File: src/rtl/muldiv_sequencer.sv
// ---------------------------------------------------------------------------
// muldiv_sequencer
//   Iterative RV32M multiply/divide engine. A single shared shift/add-subtract
//   datapath is sequenced by an IDLE -> ITER -> FIX -> DONE state machine.
//   Multiplies run radix-2 shift-add on a 2*XLEN accumulator, divides run
//   restoring shift-subtract. Operands are converted to magnitudes on
//   acceptance and the result sign is applied once in FIX.
//
// Ports
//   clk     in   1     rising-edge clock
//   reset   in   1     asynchronous active-high reset
//   start   in   1     request a new operation (accepted only in IDLE)
//   funct3  in   3     000 MUL,001 MULH,010 MULHSU,011 MULHU,
//                      100 DIV,101 DIVU,110 REM,111 REMU
//   op_a    in   XLEN  rs1 (multiplicand / dividend)
//   op_b    in   XLEN  rs2 (multiplier / divisor)
//   flush   in   1     abort the operation in flight
//   busy    out  1     state != IDLE (pipeline stall)
//   done    out  1     one-cycle pulse, result valid
//   result  out  XLEN  final value, held until the next accepted start
// ---------------------------------------------------------------------------
module muldiv_sequencer #(
  parameter int XLEN = 32
) (
  input  logic            clk,
  input  logic            reset,
  input  logic            start,
  input  logic [2:0]      funct3,
  input  logic [XLEN-1:0] op_a,
  input  logic [XLEN-1:0] op_b,
  input  logic            flush,
  output logic            busy,
  output logic            done,
  output logic [XLEN-1:0] result
);

  localparam int CNT_W = $clog2(XLEN);
  localparam logic [CNT_W-1:0] CNT_LAST = CNT_W'(XLEN - 1);

  typedef enum logic [1:0] {
    S_IDLE = 2'd0,
    S_ITER = 2'd1,
    S_FIX  = 2'd2,
    S_DONE = 2'd3
  } state_t;

  // Two's-complement negation helpers used for operand magnitudes and for
  // the final sign fix-up.
  function automatic logic [XLEN-1:0] f_neg(input logic [XLEN-1:0] v);
    return ~v + XLEN'(1);
  endfunction

  function automatic logic [2*XLEN-1:0] f_neg2(input logic [2*XLEN-1:0] v);
    return ~v + (2*XLEN)'(1);
  endfunction

  state_t              r_state;
  logic [2:0]          r_funct3;
  logic                r_sign_a;
  logic                r_sign_b;
  // Multiply: multiplicand. Divide: divisor.
  logic [XLEN-1:0]     r_opnd;
  // Multiply: {product_hi, multiplier shifting out}. Divide: low half holds
  // the dividend shifting out and the quotient shifting in.
  logic [2*XLEN-1:0]   r_acc;
  // Partial remainder; the extra bit keeps the shifted value before compare.
  logic [XLEN:0]       r_rem;
  logic [CNT_W-1:0]    r_count;
  logic [XLEN-1:0]     r_result;

  // ---- acceptance decode (combinational on the request inputs) ----
  logic            w_is_div;
  logic            w_signed_a;
  logic            w_signed_b;
  logic            w_sign_a;
  logic            w_sign_b;
  logic [XLEN-1:0] w_abs_a;
  logic [XLEN-1:0] w_abs_b;
  logic            w_div_zero;
  logic            w_div_ovf;
  logic [XLEN-1:0] w_fast_result;

  assign w_is_div   = funct3[2];
  // MULH, MULHSU, DIV, REM treat rs1 as signed; MULH, DIV, REM treat rs2 as signed.
  assign w_signed_a = (funct3 == 3'b001) | (funct3 == 3'b010) | (funct3[2] & ~funct3[0]);
  assign w_signed_b = (funct3 == 3'b001) | (funct3[2] & ~funct3[0]);
  assign w_sign_a   = w_signed_a & op_a[XLEN-1];
  assign w_sign_b   = w_signed_b & op_b[XLEN-1];
  assign w_abs_a    = w_sign_a ? f_neg(op_a) : op_a;
  assign w_abs_b    = w_sign_b ? f_neg(op_b) : op_b;

  assign w_div_zero = w_is_div & (op_b == '0);
  assign w_div_ovf  = funct3[2] & ~funct3[0]
                    & (op_a == {1'b1, {(XLEN-1){1'b0}}})
                    & (op_b == {XLEN{1'b1}});

  // Divide-by-zero and signed overflow bypass the iteration entirely.
  // funct3[1] distinguishes REM/REMU from DIV/DIVU. On overflow op_a is
  // exactly the most negative value, which is the DIV answer.
  always_comb begin
    w_fast_result = '0;
    if (w_div_zero) begin
      w_fast_result = funct3[1] ? op_a : {XLEN{1'b1}};
    end else if (w_div_ovf) begin
      w_fast_result = funct3[1] ? '0 : op_a;
    end
  end

  // ---- iteration step (one bit per cycle) ----
  logic [XLEN:0]     w_mul_sum;
  logic [2*XLEN-1:0] w_mul_next;
  logic [XLEN+1:0]   w_div_shift;
  logic [XLEN+1:0]   w_div_diff;
  logic              w_div_ge;

  // Shift-add: add the multiplicand into the high half when the current
  // multiplier bit is set, then shift the whole accumulator right by one.
  assign w_mul_sum  = {1'b0, r_acc[2*XLEN-1:XLEN]} + (r_acc[0] ? {1'b0, r_opnd} : '0);
  assign w_mul_next = {w_mul_sum, r_acc[XLEN-1:1]};

  // Restoring divide: bring the next dividend bit into the remainder and
  // keep the difference only when it did not borrow.
  assign w_div_shift = {r_rem, r_acc[XLEN-1]};
  assign w_div_diff  = w_div_shift - {2'b00, r_opnd};
  assign w_div_ge    = ~w_div_diff[XLEN+1];

  // ---- sign fix-up and word selection ----
  logic [2*XLEN-1:0] w_prod_fix;
  logic [XLEN-1:0]   w_quo_fix;
  logic [XLEN-1:0]   w_rem_fix;
  logic [XLEN-1:0]   w_fix_result;

  assign w_prod_fix = (r_sign_a ^ r_sign_b) ? f_neg2(r_acc) : r_acc;
  assign w_quo_fix  = (r_sign_a ^ r_sign_b) ? f_neg(r_acc[XLEN-1:0]) : r_acc[XLEN-1:0];
  // Remainder takes the sign of the dividend.
  assign w_rem_fix  = r_sign_a ? f_neg(r_rem[XLEN-1:0]) : r_rem[XLEN-1:0];

  always_comb begin
    w_fix_result = '0;
    case (r_funct3)
      3'b000:                 w_fix_result = w_prod_fix[XLEN-1:0];
      3'b001, 3'b010, 3'b011: w_fix_result = w_prod_fix[2*XLEN-1:XLEN];
      3'b100, 3'b101:         w_fix_result = w_quo_fix;
      default:                w_fix_result = w_rem_fix;
    endcase
  end

  // ---- sequencer ----
  always_ff @(posedge clk or posedge reset) begin
    if (reset) begin
      r_state  <= S_IDLE;
      r_funct3 <= '0;
      r_sign_a <= 1'b0;
      r_sign_b <= 1'b0;
      r_opnd   <= '0;
      r_acc    <= '0;
      r_rem    <= '0;
      r_count  <= '0;
      r_result <= '0;
    end else begin
      case (r_state)
        S_IDLE: begin
          // A simultaneous flush suppresses acceptance.
          if (start && !flush) begin
            r_funct3 <= funct3;
            r_sign_a <= w_sign_a;
            r_sign_b <= w_sign_b;
            r_count  <= '0;
            r_rem    <= '0;
            if (w_is_div) begin
              r_opnd <= w_abs_b;
              r_acc  <= {{XLEN{1'b0}}, w_abs_a};
            end else begin
              r_opnd <= w_abs_a;
              r_acc  <= {{XLEN{1'b0}}, w_abs_b};
            end
            if (w_div_zero || w_div_ovf) begin
              r_result <= w_fast_result;
              r_state  <= S_DONE;
            end else begin
              r_state  <= S_ITER;
            end
          end
        end

        S_ITER: begin
          if (flush) begin
            r_state <= S_IDLE;
          end else begin
            if (r_funct3[2]) begin
              r_rem <= w_div_ge ? w_div_diff[XLEN:0] : w_div_shift[XLEN:0];
              r_acc <= {r_acc[2*XLEN-1:XLEN], r_acc[XLEN-2:0], w_div_ge};
            end else begin
              r_acc <= w_mul_next;
            end
            // Counter stops at the last step instead of wrapping.
            if (r_count == CNT_LAST) begin
              r_state <= S_FIX;
            end else begin
              r_count <= r_count + CNT_W'(1);
            end
          end
        end

        S_FIX: begin
          if (flush) begin
            r_state <= S_IDLE;
          end else begin
            r_result <= w_fix_result;
            r_state  <= S_DONE;
          end
        end

        default: begin
          // DONE: the pulse is already committed, flush or not.
          r_state <= S_IDLE;
        end
      endcase
    end
  end

  assign busy   = (r_state != S_IDLE);
  assign done   = (r_state == S_DONE);
  assign result = r_result;

endmodule

File: config.mk
export PLATFORM = ihp-sg13g2
export DESIGN_NAME = muldiv_sequencer
export DESIGN_NICKNAME = d
export VERILOG_FILES = /design/src/rtl/muldiv_sequencer.sv
export SDC_FILE = /design/constraint.sdc
export NUM_CORES = 1
export LEC_CHECK = 0
export BUFFER_PORTS_ARGS = -buffer_cell sg13g2_buf_2
export CORE_MARGIN = 20
export CORE_UTILIZATION = 27
export DETAILED_ROUTE_END_ITERATION = 16
export GPL_ROUTABILITY_DRIVEN = 0
export SLEW_MARGIN = 20
export SYNTH_ARGS = -nofsm -noshare
export SYNTH_HDL_FRONTEND = slang
export SYNTH_SLANG_ARGS = --single-unit
File: constraint.sdc
create_clock -name clk -period 4.5 [get_ports clk]
set_clock_uncertainty 0.15 [all_clocks]
set_input_delay 0.45 -clock clk [delete_from_list [all_inputs] [get_ports clk]]
set_output_delay 0.45 -clock clk [all_outputs]
set_load 0.01 [all_outputs]
==> flow_summary.ini, run 1 <==
[timing]
setup_ws_ns = 1.086
drv_slew = 0
worst_pin_slew_ns = 0.9834
drv_fanout = 1
finalCritPeriodShare_pct = 75.86
relSlewSlack_pct = 60.78
finalHoldViolCount = 0
fmax_ghz = 0.2929
rsz0062_at_grt = no
setup-violations-final = 0
finalSetupTns_ns = 0
finalCriticalPeriod_ns = 3.414

[global_route]
overflow = 0
grt_first_pass_wirelength_microns = 119400
grt_max_degree = 17
first_global_vias = 16890
antenna_found_initial = 0
grt_usage_pct = 7.121

[detailed_routing]
viasPerCell = 6.606
post_drt_wl_per_cell_microns = 31.08
vias = 17100
ant_nets = 0
drt-total-wl_microns = 80460
firstDrtPassIters = 4
drt-initial-drc-count = 981
drc_errors = 0

[clock_tree]
clock_sinks = 173
cts_buffer_depth = 3
cts_hold_buf = 0
clk_pin_slew_ns = 0.02
cts_tree = built
clk_latency_ns = 0.30
cts_setup_buffers = 0
cts_buffers = 49
cts-resized-gates = 0
cts_htree_levels = 5
cts-root-buf = buf_16

[synthesis]
seq_area_frac_synth_pct = 27.00
syn_area_sq_um = 31390
syn_inst = 2548
synthFlopType = dfrbpq_1
yosysTopAreaCell = dfrbpq_1
synth_seq_cells = 173
yosys.area.top_type_share_pct = 27.00
yosysUniqueCellTypes = 38
ys_top_cells_by_area = dfrbpq_1 27%, xnor2_1 8.6%, o21ai_1 7.2%
syn_area_per_cell_sq_um = 12.32
syn-num-nets = 2619
yosys_warnings = 1

[floorplanning]
start_util_pct = 27.38
tapCellCount = 0
dieArea_sq_um = 145200
core_region_area_sq_um = 114700
die_y_microns = 381.0
io_pins = 105
die-width_microns = 381.0
row_count = 89

[cells_and_area]
regArea_sq_um = 8475
drive_gt1_share_pct = 7.068
final_cell_mix = 294 x nand2_1, 250 x o21ai_1, 234 x nor2_1
nets = 2649
final_common_cell = nand2_1
area_delta_synth_final_pct = 5.942
multi_input_area_sq_um = 19270
fillCellCount = 7829
antennaDiodeCount = 0

[worst_setup_path]
end_kind = flop
cp_max_fo = 8
worstRegToRegCells = 15
crit_type = flop to flop
worst_r2r_endpoint = r_rem[0]$_DFFE_PP0P_
required_ns = 4.51
worstReg2RegStart = r_opnd[4]$_DFFE_PP0P_
start_kind = flop
ff2ff_setup_slack_ns = 1.09
arrival_ns = 3.43

[place]
pre_cts_ws_ns = 0.8993
io_buffers = 104
detailed_place_hpwl_microns = 66320

[min_path]
hp-start = r_opnd[7]$_DFFE_PP0P_
holdCritPathClass = flop to flop
whs_path_depth = 2
hold_end = r_opnd[7]$_DFFE_PP0P_

[power]
power_density_nw_per_um2 = 198.4
irDropWorstVdd_v = 0.01964
leakage_nw = 5228

[outcome]
status = finished, violations left
violations = max-fanout violations

[run]
cap_violations = 0
==> flip-flops by register name (all words and copies together), names as in the netlist <==
| register | cells |
|---|---|
| r_sign_b | 1 |
| r_funct3 | 3 |
| r_count | 5 |
| r_opnd | 32 |
| r_state | 2 |
| r_acc | 64 |
| r_rem | 33 |
| result | 32 |
| r_sign_a | 1 |
==> kinds of logic after synthesis <==
logic type | after synthesis | synth area share, %
buffers and inverters | 468 | 11.61
xor gates and xnor gates | 279 | 12.90
AOI/OAI and AO/OA | 643 | 20.27
muxes | 45 | 2.601
and+or+nand+nor | 940 | 25.62
DFF | 173 | 27.00
==> synthesized netlist by cell type (22+ instances only) <==
library cell	instances
or2_1	29
buf_1	270
buf_2	42
nand2_1	294
a21o_1	24
dfrbpq_1	173
xnor2_1	185
a21oi_1	230
a22oi_1	86
nor2_1	234
nand4_1	32
inv_1	124
nor4_1	22
nor3_1	67
nand3_1	57
and2_1	38
nor2b_1	42
o21ai_1	250
a221oi_1	50
xor2_1	94
mux2_1	45
nand2b_1	54
==> how the worst max path moves through the flow <==
stage	start	endpoint	slack, ns	cells past startpoint
2_1_floorplan	reset	r_acc[0]$_DFFE_PP0P_	0.75	1
3_5_place_dp	op_b[0]	result[16]$_DFFE_PP0P_	0.90	16
4_1_cts	r_opnd[4]$_DFFE_PP0P_	r_rem[14]$_DFFE_PP0P_	1.08	15
6_report	r_opnd[4]$_DFFE_PP0P_	r_rem[0]$_DFFE_PP0P_	1.09	15
3_3_place_gp	op_b[0]	result[18]$_DFFE_PP0P_	1.01	16
5_1_grt	r_opnd[4]$_DFFE_PP0P_	r_rem[14]$_DFFE_PP0P_	0.85	15
==> stage by stage <==
stage	instances	hold slack (ns)	total power [W]	instance area [sq um]	util, %
2_1_floorplan	2548	0.1195	0.003961	31390	-
3_3_place_gp	2527	0.1212	0.004341	30960	27.01
3_5_place_dp	2527	0.1286	0.004356	30960	27.01
4_1_cts	2589	0.1343	0.006575	33260	29.01
5_1_grt	2589	0.1594	0.006882	33260	29.01
6_report	2589	0.1335	0.006598	33260	29.01
==> layer usage <==
layer	wire length (microns)	GRT usage (%)	vias up
Metal5	80	0	-
Metal2	37190	15.79	7925
Metal3	39690	12.72	487
Metal1	-	-	8677
Metal4	3496	0.2377	13
==> final cells by class <==
cell class / count / share of cell area [%]
clock buffers: 49 / 6.683
clock inverters: 13 / 0.2128
inverters: 125 / 2.051
multi-input cells: 1907 / 57.95
flip-flops and latches: 173 / 25.48
repair buffers: 322 / 7.616
==> worst max-delay path: stages, from the launching register on <==
cell and delay (ns):
dfrbpq_1 0.26, nand2b_1 0.15, nand4_1 0.12, a221oi_1 0.40, nor3_1 0.16, or3_1 0.21
o21ai_1 0.28, a21oi_2 0.22, o21ai_1 0.14, a21oi_1 0.05, nor3_1 0.43, buf_1 0.25
buf_2 0.18, nand2_1 0.08, xor2_1 0.11, o21ai_1 0.09
==> power breakdown <==
part           switching (W)  internal [W]  total (W)
Sequential          0.000245       0.00236    0.00260
Combinational        0.00108      0.000701    0.00178
Clock               0.000627       0.00159    0.00222
Total                0.00195       0.00464    0.00660
Note: power is estimated with default switching activity, not from simulation.
==> run 2, diff against run 1 <==
==> constraint.sdc (replaced) <==
create_clock -name clk -period 3.4 [get_ports clk]
set_clock_uncertainty 0.15 [all_clocks]
set_input_delay 0.34 -clock clk [delete_from_list [all_inputs] [get_ports clk]]
set_output_delay 0.34 -clock clk [all_outputs]
set_load 0.01 [all_outputs]
==> run 2 against run 1 <==
The run still ends with max-fanout violations unresolved. Highest routed layer unchanged. Flip-flop and latch count stayed put. Register-to-register slack worse by 0.72 ns. Maximum frequency grew 13%. Critical path type unchanged. Global-route usage grew 0.052 points. Critical path depth decreased by 1. Non-clock buffer count up 23. Clock-buffer cell count stayed put. First-iteration DRC count up 0.61%.
==> flow_summary.ini, run 2 (synthesis results as in run 1) <==
[outcome]
status = finished, violations left
violations = max-fanout violations

[timing]
drv_fanout = 1
finalSetupTns_ns = 0
worst_pin_slew_ns = 1.046
setup_ws_ns = 0.3679
fmax_ghz = 0.3298
rsz0062_at_grt = no
setup-violations-final = 0
finalHoldViolCount = 0
relSlewSlack_pct = 58.29
finalCritPeriodShare_pct = 89.18
drv_slew = 0
finalCriticalPeriod_ns = 3.032

[cells_and_area]
largest_reg_flops = 64
antennaDiodeCount = 0
final_common_cell = nand2_1
regMostFlops = r_acc
final_area_sq_um = 33440
nets = 2672
regArea_sq_um = 8475
multi_input_area_sq_um = 19270
fin_util_pct = 29.17
drive_gt1_share_pct = 7.159
fillCellCount = 7863
area_delta_synth_final_pct = 6.531
final_cell_mix = 294 x nand2_1, 250 x o21ai_1, 234 x nor2_1, 234 x buf_1, 230 x a21oi_1
top_regs = r_acc x64, r_rem x33

[detailed_routing]
drt-initial-drc-count = 987
drc_errors = 0
post_drt_wl_per_cell_microns = 31.15
viasPerCell = 6.513
firstDrtPassIters = 5
ant_nets = 0
vias = 17010
drt-total-wl_microns = 81360

[floorplanning]
die-width_microns = 381.0
dieArea_sq_um = 145200
core_region_area_sq_um = 114700
start_util_pct = 27.38
io_pins = 105
row_count = 89
die_y_microns = 381.0
tapCellCount = 0

[worst_setup_path]
cp_max_fo = 8
end_kind = flop
cpMaxStageDelayCell = nand4_1
arrival_ns = 3.04
crit_path_start = r_acc[0]$_DFFE_PP0P_
worst_r2r_endpoint = result[21]$_DFFE_PP0P_
crit_end = result[21]$_DFFE_PP0P_
crit_type = flop to flop
ff2ff_setup_slack_ns = 0.37
start_kind = flop
crit_path_max_incr_delay_ns = 0.31
worstReg2RegStart = r_acc[0]$_DFFE_PP0P_
worstPathCellList = nor3_2 -> nand4_1 -> or4_1 -> nor4_2 -> nand4_1 -> nor4_2 -> buf_1 -> nand2_2 -> nor2_2 -> nand3_1 -> o21ai_1 -> xnor2_1 -> a221oi_1 -> o21ai_1
worstRegToRegCells = 14
required_ns = 3.40

[min_path]
hp-start = flush
whs_path_depth = 2
holdCritPathClass = primary input to flop

[global_route]
grt_first_pass_wirelength_microns = 120500
overflow = 0
grt_usage_pct = 7.174
grt_max_degree = 17
first_global_vias = 16860
antenna_found_initial = 1

[clock_tree]
cts_hold_buf = 0
cts_htree_levels = 5
cts-root-buf = buf_16
clk_latency_ns = 0.30
clock_sinks = 173
clk_pin_slew_ns = 0.02
cts_buffer_depth = 3
cts_setup_buffers = 0
cts-resized-gates = 0
cts_tree = built
cts_buffers = 49

[power]
finalPower_w = 0.008770
power_density_nw_per_um2 = 262.2
leakage_nw = 5206
irDropWorstVdd_v = 0.005617

[place]
post_dp_cell_area_sq_um = 31120
detailed_place_hpwl_microns = 66910
pre_cts_ws_ns = 0.2400
io_buffers = 104

[run]
cap_violations = 0
## run 2: cell count changes in the layout (fill, tap and decap cells not counted)
cell   delta
buf_1    +20
buf_2     +1
buf_4     +2
inv_1     -1
inv_2     +1
## run 2: cell type report
type	count	area share, %
Multi-Input combinational cell	1907	57.63
Clock buffer	49	6.646
Inverter	125	2.045
Timing Repair Buffer	345	8.122
Clock inverter	13	0.2116
Sequential cell	173	25.34
## run 2: worst max-delay path: cells and delay by family (launching register included)
family | cells | cell delay, ns
DFF | 1 | 0.26
xor gates and xnor gates | 1 | 0.16
buffers and inverters | 1 | 0.21
AOI/OAI and AO/OA | 3 | 0.36
and+or+nand+nor | 9 | 1.75
## run 2: routing by layer
layer   wire length (microns)  global-route usage [%]  up-vias
Metal1                      -                       -     8723
Metal5                     42                       0        -
Metal4                   3267                  0.1652        6
Metal2                  37360                   15.75     7793
Metal3                  40690                   13.00      491
## run 2: where the power goes
part / internal, W / switching [W] / total, W
logic: 0.000935 / 0.00144 / 0.00238
clock network: 0.00210 / 0.000838 / 0.00294
registers: 0.00312 / 0.000327 / 0.00345
total: 0.00615 / 0.00261 / 0.00877
## run 2: stage by stage
step                std cells  hold slack (ns)
floorplan                2548           0.1195
global placement         2546           0.1341
detailed placement       2546           0.1332
CTS                      2608         0.002284
global route             2612          0.04132
finish                   2612          0.09453
## run 2: worst min-delay path by stage
stage	to
floorplan	r_count[4]$_DFFE_PP0P_
global placement	r_count[4]$_DFFE_PP0P_
detailed placement	r_count[4]$_DFFE_PP0P_
CTS	r_state[0]$_DFFE_PP0P_
global route	r_state[0]$_DFFE_PP0P_
finish	r_state[0]$_DFFE_PP0P_
==> run 3, diff against run 2 <==
--- a/config.mk
+++ b/config.mk
@@ -5,6 +5,7 @@
 export SDC_FILE = /design/constraint.sdc
 export NUM_CORES = 1
 export LEC_CHECK = 0
+export ABC_AREA = 1
 export BUFFER_PORTS_ARGS = -buffer_cell sg13g2_buf_2
 export CORE_MARGIN = 20
 export CORE_UTILIZATION = 27
==> run 3 against run 2 <==
The flow finishes with violations (max-fanout violations, negative setup slack). Worst hold slack better by 0.040 ns. First-iteration DRC count rose by 27%. Sequential share of layout area is essentially flat. Register-to-register slack lost 0.81 ns. Area after synthesis down 11%. Flip-flop and latch count unchanged. Cell count is 8.0% higher. Die area down 10%. Clock-buffer cell count unchanged. Via count increased by 5.1%. Cell area up 0.15%. Critical endpoint is now result[9]$_DFFE_PP0P_.
==> flow_summary.ini, run 3 <==
[clock_tree]
cts_tree = built
clock_sinks = 173
cts_htree_levels = 5
cts-root-buf = buf_16
clk_pin_slew_ns = 0.02
clk_latency_ns = 0.31
cts_buffers = 49
cts_buffer_depth = 3
cts_hold_buf = 0

[global_route]
grt_max_degree = 17
grt_first_pass_wirelength_microns = 119900
grt_usage_pct = 7.984
overflow = 0
first_global_vias = 16810
antenna_found_initial = 0

[power]
leakage_nw = 4428
power_density_nw_per_um2 = 387.5
irDropWorstVdd_v = 0.01031
swShare_pct = 39.51
p_sw_w = 0.005128
power_frac_seq_pct = 32.5
internal_power_w = 0.007847
p_comb_share_pct = 44.7
pwr-share-clk_pct = 22.7

[synthesis]
syn_inst = 2370
seq_area_frac_synth_pct = 30.50
ys_top_cells_by_area = dfrbpq_1 30%, nand2_1 9.5%, a21oi_1 8.2%
synth_seq_cells = 173
synthTopCellsByCount = 362 x nand2_1, 265 x inv_1, 251 x a21oi_1, 240 x o21ai_1, 213 x nor2_1
synth.most_common_cell = nand2_1
syn_area_sq_um = 27790
yosys.area.top_type_share_pct = 30.50
yosys_warnings = 1
synth_comb_area_leader = simple AND/OR/NAND/NOR gates
yosysUniqueCellTypes = 36
syn_area_per_cell_sq_um = 11.73
synth-xor-area-share_pct = 6.268
synthFlopType = dfrbpq_1
synth_simple_gate_area_share_pct = 29.10
syn-num-nets = 2441
synthMuxAreaShare_pct = 0
yosysTopAreaCell = dfrbpq_1
synth_compound_area_share_pct = 21.59

[cells_and_area]
largest_reg_flops = 64
fin_util_pct = 32.90
antennaDiodeCount = 0
drive_gt1_share_pct = 13.04
top_regs = r_acc x64, r_rem x33
final_common_cell = buf_1
area_delta_synth_final_pct = 20.51
final_cell_mix = 448 x buf_1, 312 x nand2_1, 274 x inv_1
regArea_sq_um = 8482
final_cells = 2822
multi_input_area_sq_um = 16180
fillCellCount = 6887
regMostFlops = r_acc
nets = 2882

[floorplanning]
tapCellCount = 0
io_pins = 105
dieArea_sq_um = 130200
start_util_pct = 27.30
row_count = 84
die-width_microns = 360.8
die_y_microns = 360.8
core_region_area_sq_um = 101800

[place]
io_buffers = 104
detailed_place_hpwl_microns = 65990
dp.cells = 2619

[worst_setup_path]
cp_max_fo = 5
crit_type = flop to flop
arrival_ns = 3.88
ff2ff_setup_slack_ns = -0.45
cp_common_cell = nor2_2
crit_path_max_incr_delay_ns = 0.23
cpMaxStageDelayCell = nand3_1
required_ns = 3.43
start_kind = flop
worstReg2RegStart = r_acc[1]$_DFFE_PP0P_
end_kind = flop
worst_r2r_endpoint = result[9]$_DFFE_PP0P_
worstRegToRegCells = 31

[detailed_routing]
wl_metal4_microns = 5989
vias = 17890
drt-initial-drc-count = 1251
drc_errors = 0
wl_metal2_microns = 36930
dr_wl_metal3_microns = 39470
drt-total-wl_microns = 82540
ant_nets = 0
viasPerCell = 6.338
post_drt_wl_per_cell_microns = 29.25
firstDrtPassIters = 7

[timing]
drv_fanout = 1
setup-violations-final = 31
finalCritPeriodShare_pct = 113.1
finalSetupTns_ns = -9.370
setup_ws_ns = -0.4454
drv_slew = 0
worst_pin_slew_ns = 0.6144
rsz0062_at_grt = yes
fmax_ghz = 0.2601
relSlewSlack_pct = 75.50
finalHoldViolCount = 0
finalCriticalPeriod_ns = 3.845

[run]
cap_violations = 0

[min_path]
hold_end = r_count[2]$_DFFE_PP0P_
hp-start = r_count[2]$_DFFE_PP0P_
whs_path_depth = 2
holdCritPathClass = flop to flop

[outcome]
violations = max-fanout violations, negative setup slack
status = finished, violations left
-- run 3: how the worst max path moves through the flow --
stage	start	to	slack, ns
6_report	r_acc[1]$_DFFE_PP0P_	result[9]$_DFFE_PP0P_	-0.45
5_1_grt	r_acc[2]$_DFFE_PP0P_	result[27]$_DFFE_PP0P_	-0.62
4_1_cts	r_acc[0]$_DFFE_PP0P_	result[9]$_DFFE_PP0P_	-0.03
3_5_place_dp	op_b[1]	result[0]$_DFFE_PP0P_	-0.20
3_3_place_gp	op_b[1]	result[19]$_DFFE_PP0P_	-0.13
2_1_floorplan	op_b[1]	result[21]$_DFFE_PP0P_	0.07
-- run 3: repair_timing --
item                       4_1_cts  5_1_grt
setup buffers                   78       81
setup endpoints to repair       16       73
resized for setup                9       99
pin swaps                        6       60
-- run 3: critical path: cells and delay by family, from the launching register on --
kind            cells  cell delay (ns)
compound gates      3             0.28
buf+inv             8             0.75
flops               1             0.20
simple gates       20             2.33
-- run 3: cell type report --
class                           count  area share (%)
Clock buffer                       49           6.636
Clock inverter                     13          0.2113
Inverter                          276           4.654
Multi-Input combinational cell   1707           48.31
Sequential cell                   173           25.33
Timing Repair Buffer              604           14.87
-- run 3: layer usage --
| layer | GRT usage [%] | share of wire, % | vias up |
|---|---|---|---|
| Metal1 | - | - | 8830 |
| Metal2 | 18.10 | 45 | 8284 |
| Metal3 | 13.78 | 48 | 758 |
| Metal4 | 0.4524 | 7.3 | 15 |
| Metal5 | 0.01561 | 0.19 | - |
-- run 3: cell families after synthesis --
family	after synthesis
AND/OR/NAND/NOR	967
AO/OA/AOI/OAI	620
buffers and inverters	490
flip-flops	173
XOR/XNOR	120
-- run 3: through the flow --
stage / worst slack, ns / hold WS (ns) / cell area, sq um / total power, W
global placement: -0.1257 / 0.1301 / 29740 / 0.009572
CTS: -0.02846 / 0.09022 / 32630 / 0.01262
floorplan: 0.06696 / 0.1114 / 27790 / 0.007680
detailed placement: -0.2028 / 0.1278 / 29740 / 0.009620
global route: -0.6184 / 0.03685 / 33490 / 0.01377
finish: -0.4454 / 0.1346 / 33490 / 0.01298
-- run 3: power by group through the flow --
stage          clock network [W]  logic, W  registers [W]
2_1_floorplan                  0   0.00379        0.00389
4_1_cts                  0.00294   0.00546        0.00421
6_report                 0.00295   0.00580        0.00422
5_1_grt                  0.00305   0.00643        0.00429
3_3_place_gp                   0   0.00534        0.00423
3_5_place_dp                   0   0.00539        0.00422
